<file path="config.mk">
export PLATFORM = ihp-sg13g2
export DESIGN_NAME = tia_hcount
export DESIGN_NICKNAME = d
export VERILOG_FILES = /design/src/rtl/tia_pkg.sv /design/src/rtl/tia_hphase.sv /design/src/rtl/tia_hcount.sv
export SDC_FILE = /design/constraint.sdc
export NUM_CORES = 1
export LEC_CHECK = 0
export BUFFER_PORTS_ARGS = -buffer_cell sg13g2_buf_2
export CAP_MARGIN = 30
export CORE_AREA = 18 18 81 84
export CTS_CLUSTER_SIZE = 5
export DETAILED_ROUTE_END_ITERATION = 10
export DIE_AREA = 0 0 99 102
export MAX_ROUTING_LAYER = Metal4
export PLACE_DENSITY = 0.47
export SLEW_MARGIN = 25
export SYNTH_ARGS = -nofsm -noshare
export SYNTH_HDL_FRONTEND = slang
export SYNTH_SLANG_ARGS = --single-unit
export TNS_END_PERCENT = 20
</file>
<file path="constraint.sdc">
create_clock -name clk -period 2.1 [get_ports clk]
set_input_delay 0.21 -clock clk [delete_from_list [all_inputs] [get_ports clk]]
set_output_delay 0.21 -clock clk [all_outputs]
set_load 0.05 [all_outputs]
</file>
<file path="src/rtl/tia_pkg.sv">
// Shared constants and helpers for the TIA horizontal timing stage.
// The polynomial step rule lives here so decode constants fold at elaboration.
package tia_pkg;

  localparam int HLEN = 57;
  localparam int W    = 6;

  localparam int IDX_SHB  = 0;
  localparam int IDX_SHS  = 4;
  localparam int IDX_RHS  = 8;
  localparam int IDX_RCB  = 12;
  localparam int IDX_RHB  = 16;
  localparam int IDX_LRHB = 18;
  localparam int IDX_CNT  = 36;

  localparam logic [W-1:0] HPOLY_LOCK = 6'b111111;

  typedef enum logic [1:0] {
    PH0 = 2'd0,
    PH1 = 2'd1,
    PH2 = 2'd2,
    PH3 = 2'd3
  } hphase_e;

  typedef enum logic [1:0] {
    NX_STEP = 2'd0,
    NX_WRAP = 2'd1,
    NX_LOCK = 2'd2,
    NX_SYNC = 2'd3
  } hnext_e;

  function automatic logic [W-1:0] hpoly_step(
    input logic [W-1:0] v
  );
    return {v[W-2:0], ~(v[W-1] ^ v[W-2])};
  endfunction

  function automatic logic [W-1:0] hpoly_at(
    input int n
  );
    logic [W-1:0] v;
    v = '0;
    for (int i = 0; i < n; i++) begin
      v = hpoly_step(v);
    end
    return v;
  endfunction

endpackage

</file>
<file path="src/rtl/tia_hphase.sv">
// Two-phase strobe generator: divides the colour clock by four.
// Strobes are registered so tia_dl sees glitch-free s1/s2.
module tia_hphase
  import tia_pkg::*;
(
  input  logic i_clk,
  input  logic i_rst,
  output logic o_hphi1,
  output logic o_hphi2,
  output logic o_step
);

  hphase_e r_ph;
  hphase_e w_ph_nxt;
  logic    r_hphi1;
  logic    r_hphi2;

  assign w_ph_nxt = hphase_e'(r_ph + 2'd1);

  always_ff @(posedge i_clk or posedge i_rst) begin
    if (i_rst) begin
      r_ph    <= PH0;
      r_hphi1 <= 1'b0;
      r_hphi2 <= 1'b0;
    end else begin
      r_ph    <= w_ph_nxt;
      r_hphi1 <= (w_ph_nxt == PH1);
      r_hphi2 <= (w_ph_nxt == PH3);
    end
  end

  // The 3->0 edge is the only edge the counter may move on.
  assign o_step  = (r_ph == PH3);
  assign o_hphi1 = r_hphi1;
  assign o_hphi2 = r_hphi2;

endmodule

</file>
<file path="src/rtl/tia_hcount.sv">
// TIA horizontal polynomial counter with RSYNC and HBLANK/HSYNC decodes.
// Feeds the tia_dl latches: decodes hold steady across a whole phase window.
module tia_hcount
  import tia_pkg::*;
(
  input  logic         clk,
  input  logic         r,
  input  logic         rsync,
  output logic         hphi1,
  output logic         hphi2,
  output logic [W-1:0] hcount,
  output logic         line_end,
  output logic         d_shb,
  output logic         d_shs,
  output logic         d_rhs,
  output logic         d_rcb,
  output logic         d_rhb,
  output logic         d_lrhb,
  output logic         d_cnt
);

  localparam logic [W-1:0] HP_SHB  = hpoly_at(IDX_SHB);
  localparam logic [W-1:0] HP_SHS  = hpoly_at(IDX_SHS);
  localparam logic [W-1:0] HP_RHS  = hpoly_at(IDX_RHS);
  localparam logic [W-1:0] HP_RCB  = hpoly_at(IDX_RCB);
  localparam logic [W-1:0] HP_RHB  = hpoly_at(IDX_RHB);
  localparam logic [W-1:0] HP_LRHB = hpoly_at(IDX_LRHB);
  localparam logic [W-1:0] HP_CNT  = hpoly_at(IDX_CNT);
  localparam logic [W-1:0] HP_END  = hpoly_at(HLEN - 1);

  logic         w_step;
  logic [W-1:0] r_hcount;
  logic         r_pend;
  logic         r_line_end;
  hnext_e       w_sel;
  logic [W-1:0] w_nxt;

  tia_hphase u_hphase (
    .i_clk   (clk),
    .i_rst   (r),
    .o_hphi1 (hphi1),
    .o_hphi2 (hphi2),
    .o_step  (w_step)
  );

  // A live rsync on the step edge counts the same as a pending one.
  always_comb begin
    w_sel = NX_STEP;
    priority case (1'b1)
      (rsync | r_pend):          w_sel = NX_SYNC;
      (r_hcount == HPOLY_LOCK):  w_sel = NX_LOCK;
      (r_hcount == HP_END):      w_sel = NX_WRAP;
      default:                   w_sel = NX_STEP;
    endcase
  end

  always_comb begin
    w_nxt = '0;
    unique case (w_sel)
      NX_STEP: w_nxt = hpoly_step(r_hcount);
      NX_WRAP: w_nxt = '0;
      NX_LOCK: w_nxt = '0;
      NX_SYNC: w_nxt = '0;
      default: w_nxt = '0;
    endcase
  end

  always_ff @(posedge clk or posedge r) begin
    if (r) begin
      r_hcount   <= '0;
      r_pend     <= 1'b0;
      r_line_end <= 1'b0;
    end else begin
      r_line_end <= w_step && (w_sel == NX_WRAP);
      if (w_step) begin
        r_hcount <= w_nxt;
        r_pend   <= 1'b0;
      end else if (rsync) begin
        r_pend   <= 1'b1;
      end
    end
  end

  assign hcount   = r_hcount;
  assign line_end = r_line_end;

  assign d_shb  = (r_hcount == HP_SHB);
  assign d_shs  = (r_hcount == HP_SHS);
  assign d_rhs  = (r_hcount == HP_RHS);
  assign d_rcb  = (r_hcount == HP_RCB);
  assign d_rhb  = (r_hcount == HP_RHB);
  assign d_lrhb = (r_hcount == HP_LRHB);
  assign d_cnt  = (r_hcount == HP_CNT);

endmodule

</file>
# Word-level counts from Yosys, hierarchy flattened
# Cells that the tools add are included.
# Widths: inputs -> output; s select.
# classes
bitwise_logic	3
n_addsub	1
mux	6
n_reduce_logical	5
n_eq_ne	14
# op_table
op	n
$eq 6x4->1 const B	4
$eq 6x6->1 const B	4
$pmux 6 s2	1
$eq 2x2->1 const B	4
$logic_not 6->1	1
$eq 2x1->1 const B	2
$mux 2	2
$mux 1	3
$reduce_or 3->1	1
$add 2x1->2 const B	1
$logic_not 2->1	1
$reduce_bool 2->1	1
$logic_and 1x1->1	1
$not 1->1	1
$or 1x1->1	1
$xor 1x1->1	1
# totals
word_cells	35
output_inout_bits	16
inputBits	3
regBits	12

# Depth between registers and ports, before layout
# Gate-level depths: netlist (run 1).
# logic_depth
depth_word	7
ltp_mapped	4
mapped_depth_nobuf	4

# Cells and area by module
# A second synthesis (run 1) with hierarchy kept.
# unflattened
cells_unflattened	66
area_unflattened_um2	1090.5
# modules_own_cells
mod	n_inst	area_per_inst_um2	cells_each	seq_area_each_um2
tia_hcount	1	843.7	56	391.9
tia_hphase	1	246.8	10	196.0

# Least setup slack after synthesis (run 1)
# No wires, ideal clock.
# synth_timing
path_type	register to output
startpoint	register r_hcount[3], in the netlist hcount[3]
endpoint	output port d_cnt
t_required_ns	1.890
path_slack_ns	0.700
path_stages_with_launch	3
arrival_time_ns	1.190
path_buffers	0
path_cell_list	dfrbpq_1 nand2_1 nor4_1
# synth_between
elab_chain_cells	1
# synth_rtl
element	line	source
start, declared	tia_hcount.sv:32	logic [W-1:0] r_hcount;
start signal, assigned	tia_hcount.sv:76	r_hcount <= w_nxt;
$eq 6x4->1	tia_hcount.sv:93	assign d_cnt = (r_hcount == HP_CNT);
end, declared	tia_hcount.sv:19	output logic d_cnt
# Every way passes these cells.

# Worst setup path after layout (run 1)
# Same ends and word-level chain as after synthesis.

==> impl_metrics.yaml, run 1 <==
sta:
  whs_ns: 0.268
  slew_violations: 0
  maxClockFrequency_ghz: 0.906
  finalSetupViolCount: 0
  period_needed_ns: 1.10
  fin_crit_sh_pct: 52.6
  worstMarginPinSlew_ns: 0.188
  tns_ns: 0
  maxSlewHeadroom_pct: 92.5
  fanout_violations: 0
  hold_viol_final: 0
  worst_slack_ns: 0.996
  grt_setup_unrepaired: "no"
  finalClockSkew_ns: 0.00713
die:
  initial_core_util_pct: 25.5
  chipHeight_um: 102
  tap_cells: 0
  io_pins: 19
  chipWidth_um: 99
  fp.dieArea_um2: 10100
  core_um2: 4010
  rows: 17
cts:
  htree_levels: 1
  cts_root_buf: "buf_2"
  cts_setup_buffers: 0
  clock_path_buffers: 2
  cts_hold_buffers: 0
  cts_sinks: 12
  cts-buffers-inserted: 3
  cts_resized: 0
  clk_pin_slew_ns: 0.07
  clock_latency_ns: 0.17
  cts_tree: "built"
place:
  placed_area_um2: 1190
  io_buffers: 18
  routabilityCongestion: 0.533
  dp_slack_ns: 1.18
  hpwl_mm: 1.53
global_route:
  antenna_found_initial: 0
  grt_busiest_layer: "Metal2"
  grt_pass1_vias: 497
  grt_util_metal4_pct: 0
  grt_max_degree: 9
  grt_pass1_wl_mm: 3.18
  grt_remaining_overflow: 0
  grt.metal3_usage_pct: 3.38
  grt_use_total_pct: 3.99
  grtUsagemetal2_pct: 8.74
logic_synthesis:
  ys_ff_latch: 12
  yosysTopAreaCellShare_pct: 57.5
  synthTopCellsByArea: "dfrbpq_1 58%, nand2_1 9.2%, o21ai_1 5.3%, nand3_1 3.6%, nor3_1 3.6%"
  postSynthCellCount: 61
  synthMuxAreaShare_pct: 0
  yosys_warnings: 1
  synth_comb_area_leader: "simple AND/OR/NAND/NOR gates"
  synth_cell_type_count: 18
  ys_seq_area_share_pct: 57.5
  synth_nets: 64
  synthXorXnorAreaFrac_pct: 1.42
  yosysTopAreaCell: "dfrbpq_1"
  synth-simple-area-share_pct: 32.0
  synth.cell_area_um2: 1020
  synth_compound_area_share_pct: 6.75
  avgSynthCellArea_um2: 16.7
cells_and_area:
  n_antenna_cell: 0
  layout-drive-gt1-share_pct: 28.9
  final_cell_mix: "21 x buf_2, 13 x nand2_1, 12 x dfrbpq_1, 6 x o21ai_1"
  layout.nets: 88
  fillers: 279
  area_growth_pct: 19.4
  layout_commonest_cell: "buf_2"
  finalInstanceArea_um2: 1220
worst_setup_path:
  crit_type: "register to output pin"
  crit_fanout: 7
  r2r_start: "hcount[0]"
  endpoint: "d_cnt"
  critPathRequiredTime_ns: 1.89
  end_kind: "output pin"
  reg2regPathDepth: 4
  r2r_slack_ns: 1.17
  crit_arrival_ns: 0.89
  timing.rr.end: "hcount[0]"
  worst_setup_path_start_kind: "register"
  cp-startpoint: "hcount[3]"
run_status:
  status: "finished, final reports clean"
hold_path:
  hold_path_class: "primary input to register"
routing:
  drc: 0
  vias_per_cell: 5.61
  routed_wl_mm: 1.92
  drtIter0Drc: 32
  vias: 466
  antenna_left: 0
  wl_per_cell_um: 23.1
  firstDrtPassIters: 4
power_and_ir_drop:
  power.density_nw_per_um2: 318
  ir_worst_vdd_mv: 2.47
  p_leak_nw: 178
flow_run:
  cap_viol_max_count: 0
## kinds of logic after synthesis
| kind of cell | Yosys count |
|---|---|
| simple gates | 37 |
| buf+inv | 4 |
| xor+xnor | 1 |
| compound gates | 7 |
| flops | 12 |
## sequential cells by signal, summed over array words and instances (netlist names)
| signal | count |
|---|---|
| hcount | 6 |
| u_hphase.r_ph | 2 |
| line_end | 1 |
| r_pend | 1 |
| u_hphase.o_hphi1 | 1 |
| u_hphase.o_hphi2 | 1 |
## worst max-delay path, stage by stage (launching register included)
cell and delay, ns:
dfrbpq_1 0.27, nand2_1 0.12, nor4_1 0.15, buf_2 0.18
## per-layer routing
metal	vias up	part of all wire [%]	wire, um
Metal1	259	-	-
Metal4	0	0.052	1
Metal5	-	0	0
Metal3	2	33	632
Metal2	205	67	1290
## cell type report
type | instances | area, um2 | area share [%]
inverters | 3 | 16.3 | 1.34
repair buffers | 20 | 178 | 14.6
flip-flops and latches | 12 | 588 | 48.2
clock buffers | 3 | 27.2 | 2.23
multi-input cells | 45 | 410 | 33.6
## per-stage QoR
step                      utilization [%]  instances  total power [mW]
after CTS                            30.4         83             0.391
after global placement               29.7         80             0.321
final                                30.4         83             0.388
after global routing                 30.4         83             0.399
after floorplan                         -         61             0.316
after detailed placement             29.7         80             0.321
## report_power, final
group	internal, mW	switching [mW]
logic	0.00345	0.00750
registers	0.303	0.000697
clock network	0.0286	0.0445
total	0.335	0.0527
## synthesized netlist by cell type (all sizes together)
| cell type | n |
|---|---|
| o21ai | 6 |
| and4 | 1 |
| nand3 | 4 |
| xor2 | 1 |
| a21oi | 1 |
| and2 | 2 |
| nor3 | 4 |
| nor2 | 4 |
| or4 | 1 |
| nor2b | 1 |
| dfrbpq | 12 |
| inv | 3 |
| nand2 | 13 |
| or2 | 2 |
| nor4 | 2 |
| nand2b | 3 |
| buf | 1 |
## worst min path at each step
stage	start	to	slack, ns	depth (start not counted)
CTS	rsync	line_end	0.28	3
floorplan	u_hphase.r_ph[1]	u_hphase.o_hphi1	0.27	1
global route	rsync	line_end	0.29	3
detailed placement	u_hphase.r_ph[1]	u_hphase.o_hphi1	0.28	1
finish	rsync	line_end	0.27	3
global placement	u_hphase.r_ph[1]	u_hphase.o_hphi1	0.28	1
(Power assumes the default switching activity.)
==> run 2: changes to the inputs <==
- ABC_AREA: not set -> 1
- PLACE_DENSITY: 0.47 -> 0.5
- clock period: 2.1 -> 1 ns (I/O delays scaled with it)
==> impl_metrics.yaml, run 2 <==
run_status:
  status: "finished, final reports clean"
worst_setup_path:
  critPathRequiredTime_ns: 0.90
  crit_fanout: 4
  reg2regPathDepth: 6
  worst_setup_path_start_kind: "register"
  timing.rr.end: "hcount[4]"
  end_kind: "output pin"
  r2r_slack_ns: 0.16
  crit_arrival_ns: 0.89
  r2r_start: "hcount[2]"
  crit_type: "register to output pin"
routing:
  wl_metal4_um: 24
  routedLengthmetal2_mm: 1.08
  antenna_left: 0
  firstDrtPassIters: 4
  vias: 526
  vias_per_cell: 5.21
  drc: 0
  routed_wl_mm: 2.06
  drtIter0Drc: 33
  route.metal3.wl_um: 954
  wl_per_cell_um: 20.4
cells_and_area:
  largest_reg_flops: 6
  regArea_um2: 599
  final_cell_mix: "20 x buf_2, 14 x nand2_1, 7 x nor2_1, 7 x inv_1, 7 x nand3_1"
  layout.nets: 106
  fin_cells: 101
  area_growth_pct: 32.2
  layout_commonest_cell: "buf_2"
  layout-drive-gt1-share_pct: 43.6
  multi_input_area_um2: 461
  fillers: 277
  n_antenna_cell: 0
global_route:
  grt_use_total_pct: 4.29
  antenna_found_initial: 0
  grt_pass1_wl_mm: 3.46
  grt_max_degree: 9
  grt_pass1_vias: 585
  grt_remaining_overflow: 0
die:
  chipHeight_um: 102
  chipWidth_um: 99
  rows: 17
  core_um2: 4010
  io_pins: 19
  tap_cells: 0
  initial_core_util_pct: 26.8
  fp.dieArea_um2: 10100
place:
  routabilityCongestion: 0.597
  hpwl_mm: 1.56
  io_buffers: 18
  dp.cells: 93
sta:
  fin_crit_sh_pct: 98.7
  maxClockFrequency_ghz: 1.01
  hold_viol_final: 0
  finalClockSkew_ns: 0.00405
  grt_setup_unrepaired: "yes"
  fanout_violations: 0
  finalSetupViolCount: 0
  period_needed_ns: 0.987
  tns_ns: 0
  worstMarginPinSlew_ns: 0.148
  slew_violations: 0
  maxSlewHeadroom_pct: 94.1
cts:
  cts_root_buf: "buf_2"
  clk_pin_slew_ns: 0.07
  cts_tree: "built"
  cts-buffers-inserted: 3
  clock_path_buffers: 2
  cts_sinks: 12
  cts_hold_buffers: 0
  htree_levels: 1
  clock_latency_ns: 0.17
logic_synthesis:
  ys_ff_latch: 12
  yosys_warnings: 1
  synth_cell_type_count: 19
  yosysTopAreaCellShare_pct: 54.6
  synth.cell_area_um2: 1080
  avgSynthCellArea_um2: 15.2
  synthTopCellsByArea: "dfrbpq_1 55%, nand2_1 11%, nand3_1 5.9%, nor2_1 4.7%, nor3_1 4.2%"
  yosysMostFrequentCell: "nand2_1"
  ys_top_cells_by_count: "16 x nand2_1, 12 x dfrbpq_1, 7 x inv_1, 7 x nand3_1, 7 x nor2_1"
  synth_nets: 74
  yosysTopAreaCell: "dfrbpq_1"
  synth-main-ff-cell: "dfrbpq_1"
  postSynthCellCount: 71
  ys_seq_area_share_pct: 54.6
power_and_ir_drop:
  ir_worst_vdd_mv: 3.26
  p_switching_uw: 113
  power.density_nw_per_um2: 578
  pwr-share-comb_pct: 3.2
  p_clk_share_pct: 18.9
  p_leak_nw: 167
  power.internal_uw: 709
  swShare_pct: 13.8
  power.share.sequential_pct: 77.8
hold_path:
  min_from: "rsync"
  hold_path_class: "primary input to register"
  min_path_cells: 3
  hold_end: "line_end"
flow_run:
  cap_viol_max_count: 0
[run 2: kinds of logic after synthesis]
family / Yosys count / share of synthesized area (%)
AND/OR/NAND/NOR: 46 / 35.8
flip-flops: 12 / 54.6
buffers and inverters: 10 / 6.07
AO/OA/AOI/OAI: 2 / 2.19
XOR/XNOR: 1 / 1.35
[run 2: cell type report]
type                       count  area share [%]
sequential                    12            42.1
multi-input combinational     49            32.4
timing repair buffer          28            19.6
inverter                       9            3.95
clock buffer                   3            1.91
[run 2: what timing repair did]
action                                 4_1_cts  5_1_grt
setup endpoints to repair                    3        7
setup buffers                                3        2
endpoints found under the hold margin        0        0
resized for setup                            3       14
pin swaps                                    0        1
[run 2: power by group through the flow]
stage | clock [mW] | sequential (mW) | combinational (mW)
after global routing | 0.183 | 0.637 | 0.0290
final | 0.156 | 0.640 | 0.0265
after CTS | 0.161 | 0.639 | 0.0229
after global placement | 0 | 0.650 | 0.0227
after detailed placement | 0 | 0.650 | 0.0228
after floorplan | 0 | 0.651 | 0.0126
[run 2: through the flow]
| stage | power [mW] | instance area [um2] | hold slack [ns] | worst slack [ns] | util, % |
|---|---|---|---|---|---|
| 6_report | 0.822 | 1420 | 0.173 | 0.0127 | 35.5 |
| 5_1_grt | 0.849 | 1420 | 0.177 | -0.0273 | 35.5 |
| 4_1_cts | 0.823 | 1340 | 0.171 | 0.00568 | 33.4 |
| 3_5_place_dp | 0.673 | 1280 | 0.301 | 0.144 | 31.9 |
| 3_3_place_gp | 0.673 | 1280 | 0.296 | 0.126 | 31.9 |
| 2_1_floorplan | 0.664 | 1090 | 0.256 | -0.211 | - |
[run 2: worst max path at each step]
stage / start / endpoint / slack (ns) / cells after the start
6_report: hcount[3] / d_cnt / 0.01 / 4
5_1_grt: hcount[3] / d_cnt / -0.03 / 4
4_1_cts: hcount[0] / d_shb / 0.006 / 4
3_5_place_dp: hcount[2] / d_cnt / 0.14 / 4
3_3_place_gp: hcount[2] / d_cnt / 0.13 / 4
2_1_floorplan: hcount[2] / d_cnt / -0.21 / 3
[run 2: worst max-delay path: stages (launching register included)]
cell and delay (ns):
dfrbpq_2 0.22, nand2_1 0.09, nand2b_2 0.14, nor3_1 0.11, buf_4 0.16
[run 2: metal layers]
metal | up-vias | part of all wire [%] | GRT usage [%]
Metal5 | - | 0 | -
Metal4 | 0 | 1.2 | 0
Metal3 | 8 | 46 | 5.54
Metal2 | 225 | 53 | 7.01
Metal1 | 293 | - | -
==> run 3: changes to the inputs <==
- PLACE_DENSITY: 0.5 -> 0.51
- SYNTH_HIERARCHICAL: not set -> 1
==> impl_metrics.yaml, run 3 <==
run_status:
  status: "finished, violations left"
  violations: "setup timing"
worst_setup_path:
  worst_setup_path_start_kind: "register"
  slowest_delay_ns: 0.20
  critPathRequiredTime_ns: 0.90
  crit_type: "register to output pin"
  crit_arrival_ns: 0.90
  crit_fanout: 3
  end_kind: "output pin"
  cp_cell_sequence: "buf_2 -> nor2_2 -> inv_1 -> nor3_1 -> buf_2"
  cp_common_cell: "buf_2"
  critPathSlowestCell: "dfrbpq_2"
  cpLargestDelayFamily: "buffers and inverters"
  cp.buffers_inverters: 3
cells_and_area:
  final_cell_mix: "22 x nand2_1, 18 x inv_1, 17 x buf_2, 7 x nand3_1"
  area_growth_pct: 28.2
  finalInstanceArea_um2: 1430
  layout_commonest_cell: "nand2_1"
  n_antenna_cell: 0
  fillers: 281
  largest_reg_flops: 6
  layout.nets: 112
  layout-drive-gt1-share_pct: 35.5
die:
  chipWidth_um: 99
  tap_cells: 0
  core_um2: 4010
  io_pins: 19
  rows: 17
  fp.dieArea_um2: 10100
  initial_core_util_pct: 27.8
  chipHeight_um: 102
cts:
  htree_levels: 1
  clock_path_buffers: 2
  cts_tree: "built"
  clk_pin_slew_ns: 0.07
  cts-buffers-inserted: 3
  cts_sinks: 12
  cts_root_buf: "buf_2"
  clock_latency_ns: 0.18
global_route:
  grt_pass1_wl_mm: 3.41
  antenna_found_initial: 0
  grt_use_total_pct: 4.38
  grt_pass1_vias: 579
  grt_remaining_overflow: 0
  grt_max_degree: 9
sta:
  grt_setup_unrepaired: "yes"
  finalSetupViolCount: 1
  whs_ns: 0.104
  worst_slack_ns: -0.000579
  maxSlewHeadroom_pct: 90.8
  hold_viol_final: 0
  fin_crit_sh_pct: 100
  fanout_violations: 0
  finalClockSkew_ns: 0.00686
  maxClockFrequency_ghz: 0.999
  period_needed_ns: 1.00
  slew_violations: 0
  worstMarginPinSlew_ns: 0.229
logic_synthesis:
  yosysTopAreaCellShare_pct: 52.8
  yosys_warnings: 4
  synthTopCellsByArea: "dfrbpq_1 53%, nand2_1 14%, inv_1 8.8%, nand3_1 5.7%, nor3_1 4.1%"
  yosysMostFrequentCell: "nand2_1"
  yosysTopAreaCell: "dfrbpq_1"
  synth-main-ff-cell: "dfrbpq_1"
  ys_top_cells_by_count: "22 x nand2_1, 18 x inv_1, 12 x dfrbpq_1"
  ys_ff_latch: 12
  postSynthCellCount: 80
  synth_cell_type_count: 15
  ys_seq_area_share_pct: 52.8
  synth.cell_area_um2: 1110
  avgSynthCellArea_um2: 13.9
  synth_nets: 83
power_and_ir_drop:
  power.density_nw_per_um2: 578
  pwr-share-comb_pct: 2.9
  p_leak_nw: 165
  power.share.sequential_pct: 77.6
  p_switching_uw: 119
  ir_worst_vdd_mv: 2.43
  swShare_pct: 14.4
  power.internal_uw: 706
  p_clk_share_pct: 19.5
routing:
  routedLengthmetal2_mm: 1.34
  firstDrtPassIters: 3
  drc: 0
  antenna_left: 0
  routed_wl_mm: 2.18
  vias: 551
  vias_per_cell: 5.15
  wl_per_cell_um: 20.4
  wl_metal4_um: 39
  drtIter0Drc: 37
  route.metal3.wl_um: 803
place:
  hpwl_mm: 1.62
  routabilityCongestion: 0.568
  placed_area_um2: 1310
  io_buffers: 18
hold_path:
  hold_path_class: "primary input to register"
flow_run:
  cap_viol_max_count: 0
[run 3: cell types whose count changed after synthesis, sizes merged]
| cell | previous run | this run |
|---|---|---|
| inv | 9 | 19 |
| a21oi | 2 | 3 |
| and2 | 1 | 0 |
| buf | 1 | 0 |
| nor2 | 10 | 7 |
| or2 | 1 | 0 |
| nor2b | 3 | 1 |
| nand2 | 17 | 23 |
[run 3: kinds of logic (layout without fill, tap and decap cells)]
logic type	Yosys count	after routing	synth area share (%)
simple gates	45	45	33.2
buf+inv	19	46	9.77
flops	12	12	52.8
compound gates	3	3	2.93
xor+xnor	1	1	1.30
[run 3: layout make-up]
class / count / area (um2) / area share (%)
flip-flops and latches: 12 / 599 / 41.9
repair buffers: 24 / 245 / 17.2
inverters: 19 / 109 / 7.62
multi-input cells: 49 / 448 / 31.4
clock buffers: 3 / 27.2 / 1.91
[run 3: power by group through the flow]
stage / clock network [mW] / logic, mW / registers [mW]
2_1_floorplan: 0 / 0.0131 / 0.652
3_3_place_gp: 0 / 0.0229 / 0.650
3_5_place_dp: 0 / 0.0230 / 0.650
4_1_cts: 0.164 / 0.0237 / 0.638
5_1_grt: 0.182 / 0.0269 / 0.638
6_report: 0.161 / 0.0242 / 0.640
[run 3: worst paths after layout]
kind / start / endpoint / slack [ns] / cells past startpoint
worst max-delay path: hcount[2] / d_rhs / -0.0006 / 5
worst min-delay path: rsync / r_pend / 0.10 / 3
min in group asynchronous: r / u_hphase/r_ph[0] / 0.20 / 2
worst min register to register: u_hphase/r_ph[1] / u_hphase/o_hphi1 / 0.30 / 1
worst max register to register: u_hphase/r_ph[0] / hcount[4] / 0.17 / 7
max in group asynchronous: r / hcount[5] / 0.65 / 2
[run 3: timing repair]
item / 4_1_cts / 5_1_grt
gates resized for setup: 4 / 11
pin swaps: 0 / 1
hold buffers: 0 / 0
setup buffers: 3 / 0
hold endpoints to repair: 0 / 0
setup endpoints to repair: 4 / 7
[run 3: worst register-to-register path, stage by stage (launching register included)]
cell and delay (ns):
dfrbpq_1 0.24, nand2_1 0.07, inv_1 0.07, buf_1 0.12, nand2_1 0.06, inv_1 0.04
nand3_1 0.08, nand2_1 0.05
[run 3: layer usage]
| layer | vias to the layer above | part of all wire, % | global-route usage, % |
|---|---|---|---|
| Metal1 | 305 | - | - |
| Metal2 | 238 | 61 | 8.60 |
| Metal3 | 8 | 37 | 4.50 |
| Metal4 | 0 | 1.8 | 0 |
| Metal5 | - | 0 | - |
[run 3: stage by stage]
step	TNS (ns)	utilization [%]	total power, mW	instances	setup WS, ns
2_1_floorplan	-0.695	-	0.665	80	-0.214
6_report	-0.000579	35.6	0.825	107	-0.000579
4_1_cts	0	34.3	0.826	107	0.00262
3_5_place_dp	0	32.7	0.673	101	0.150
5_1_grt	-0.173	35.6	0.847	107	-0.0496
3_3_place_gp	0	32.7	0.673	101	0.148
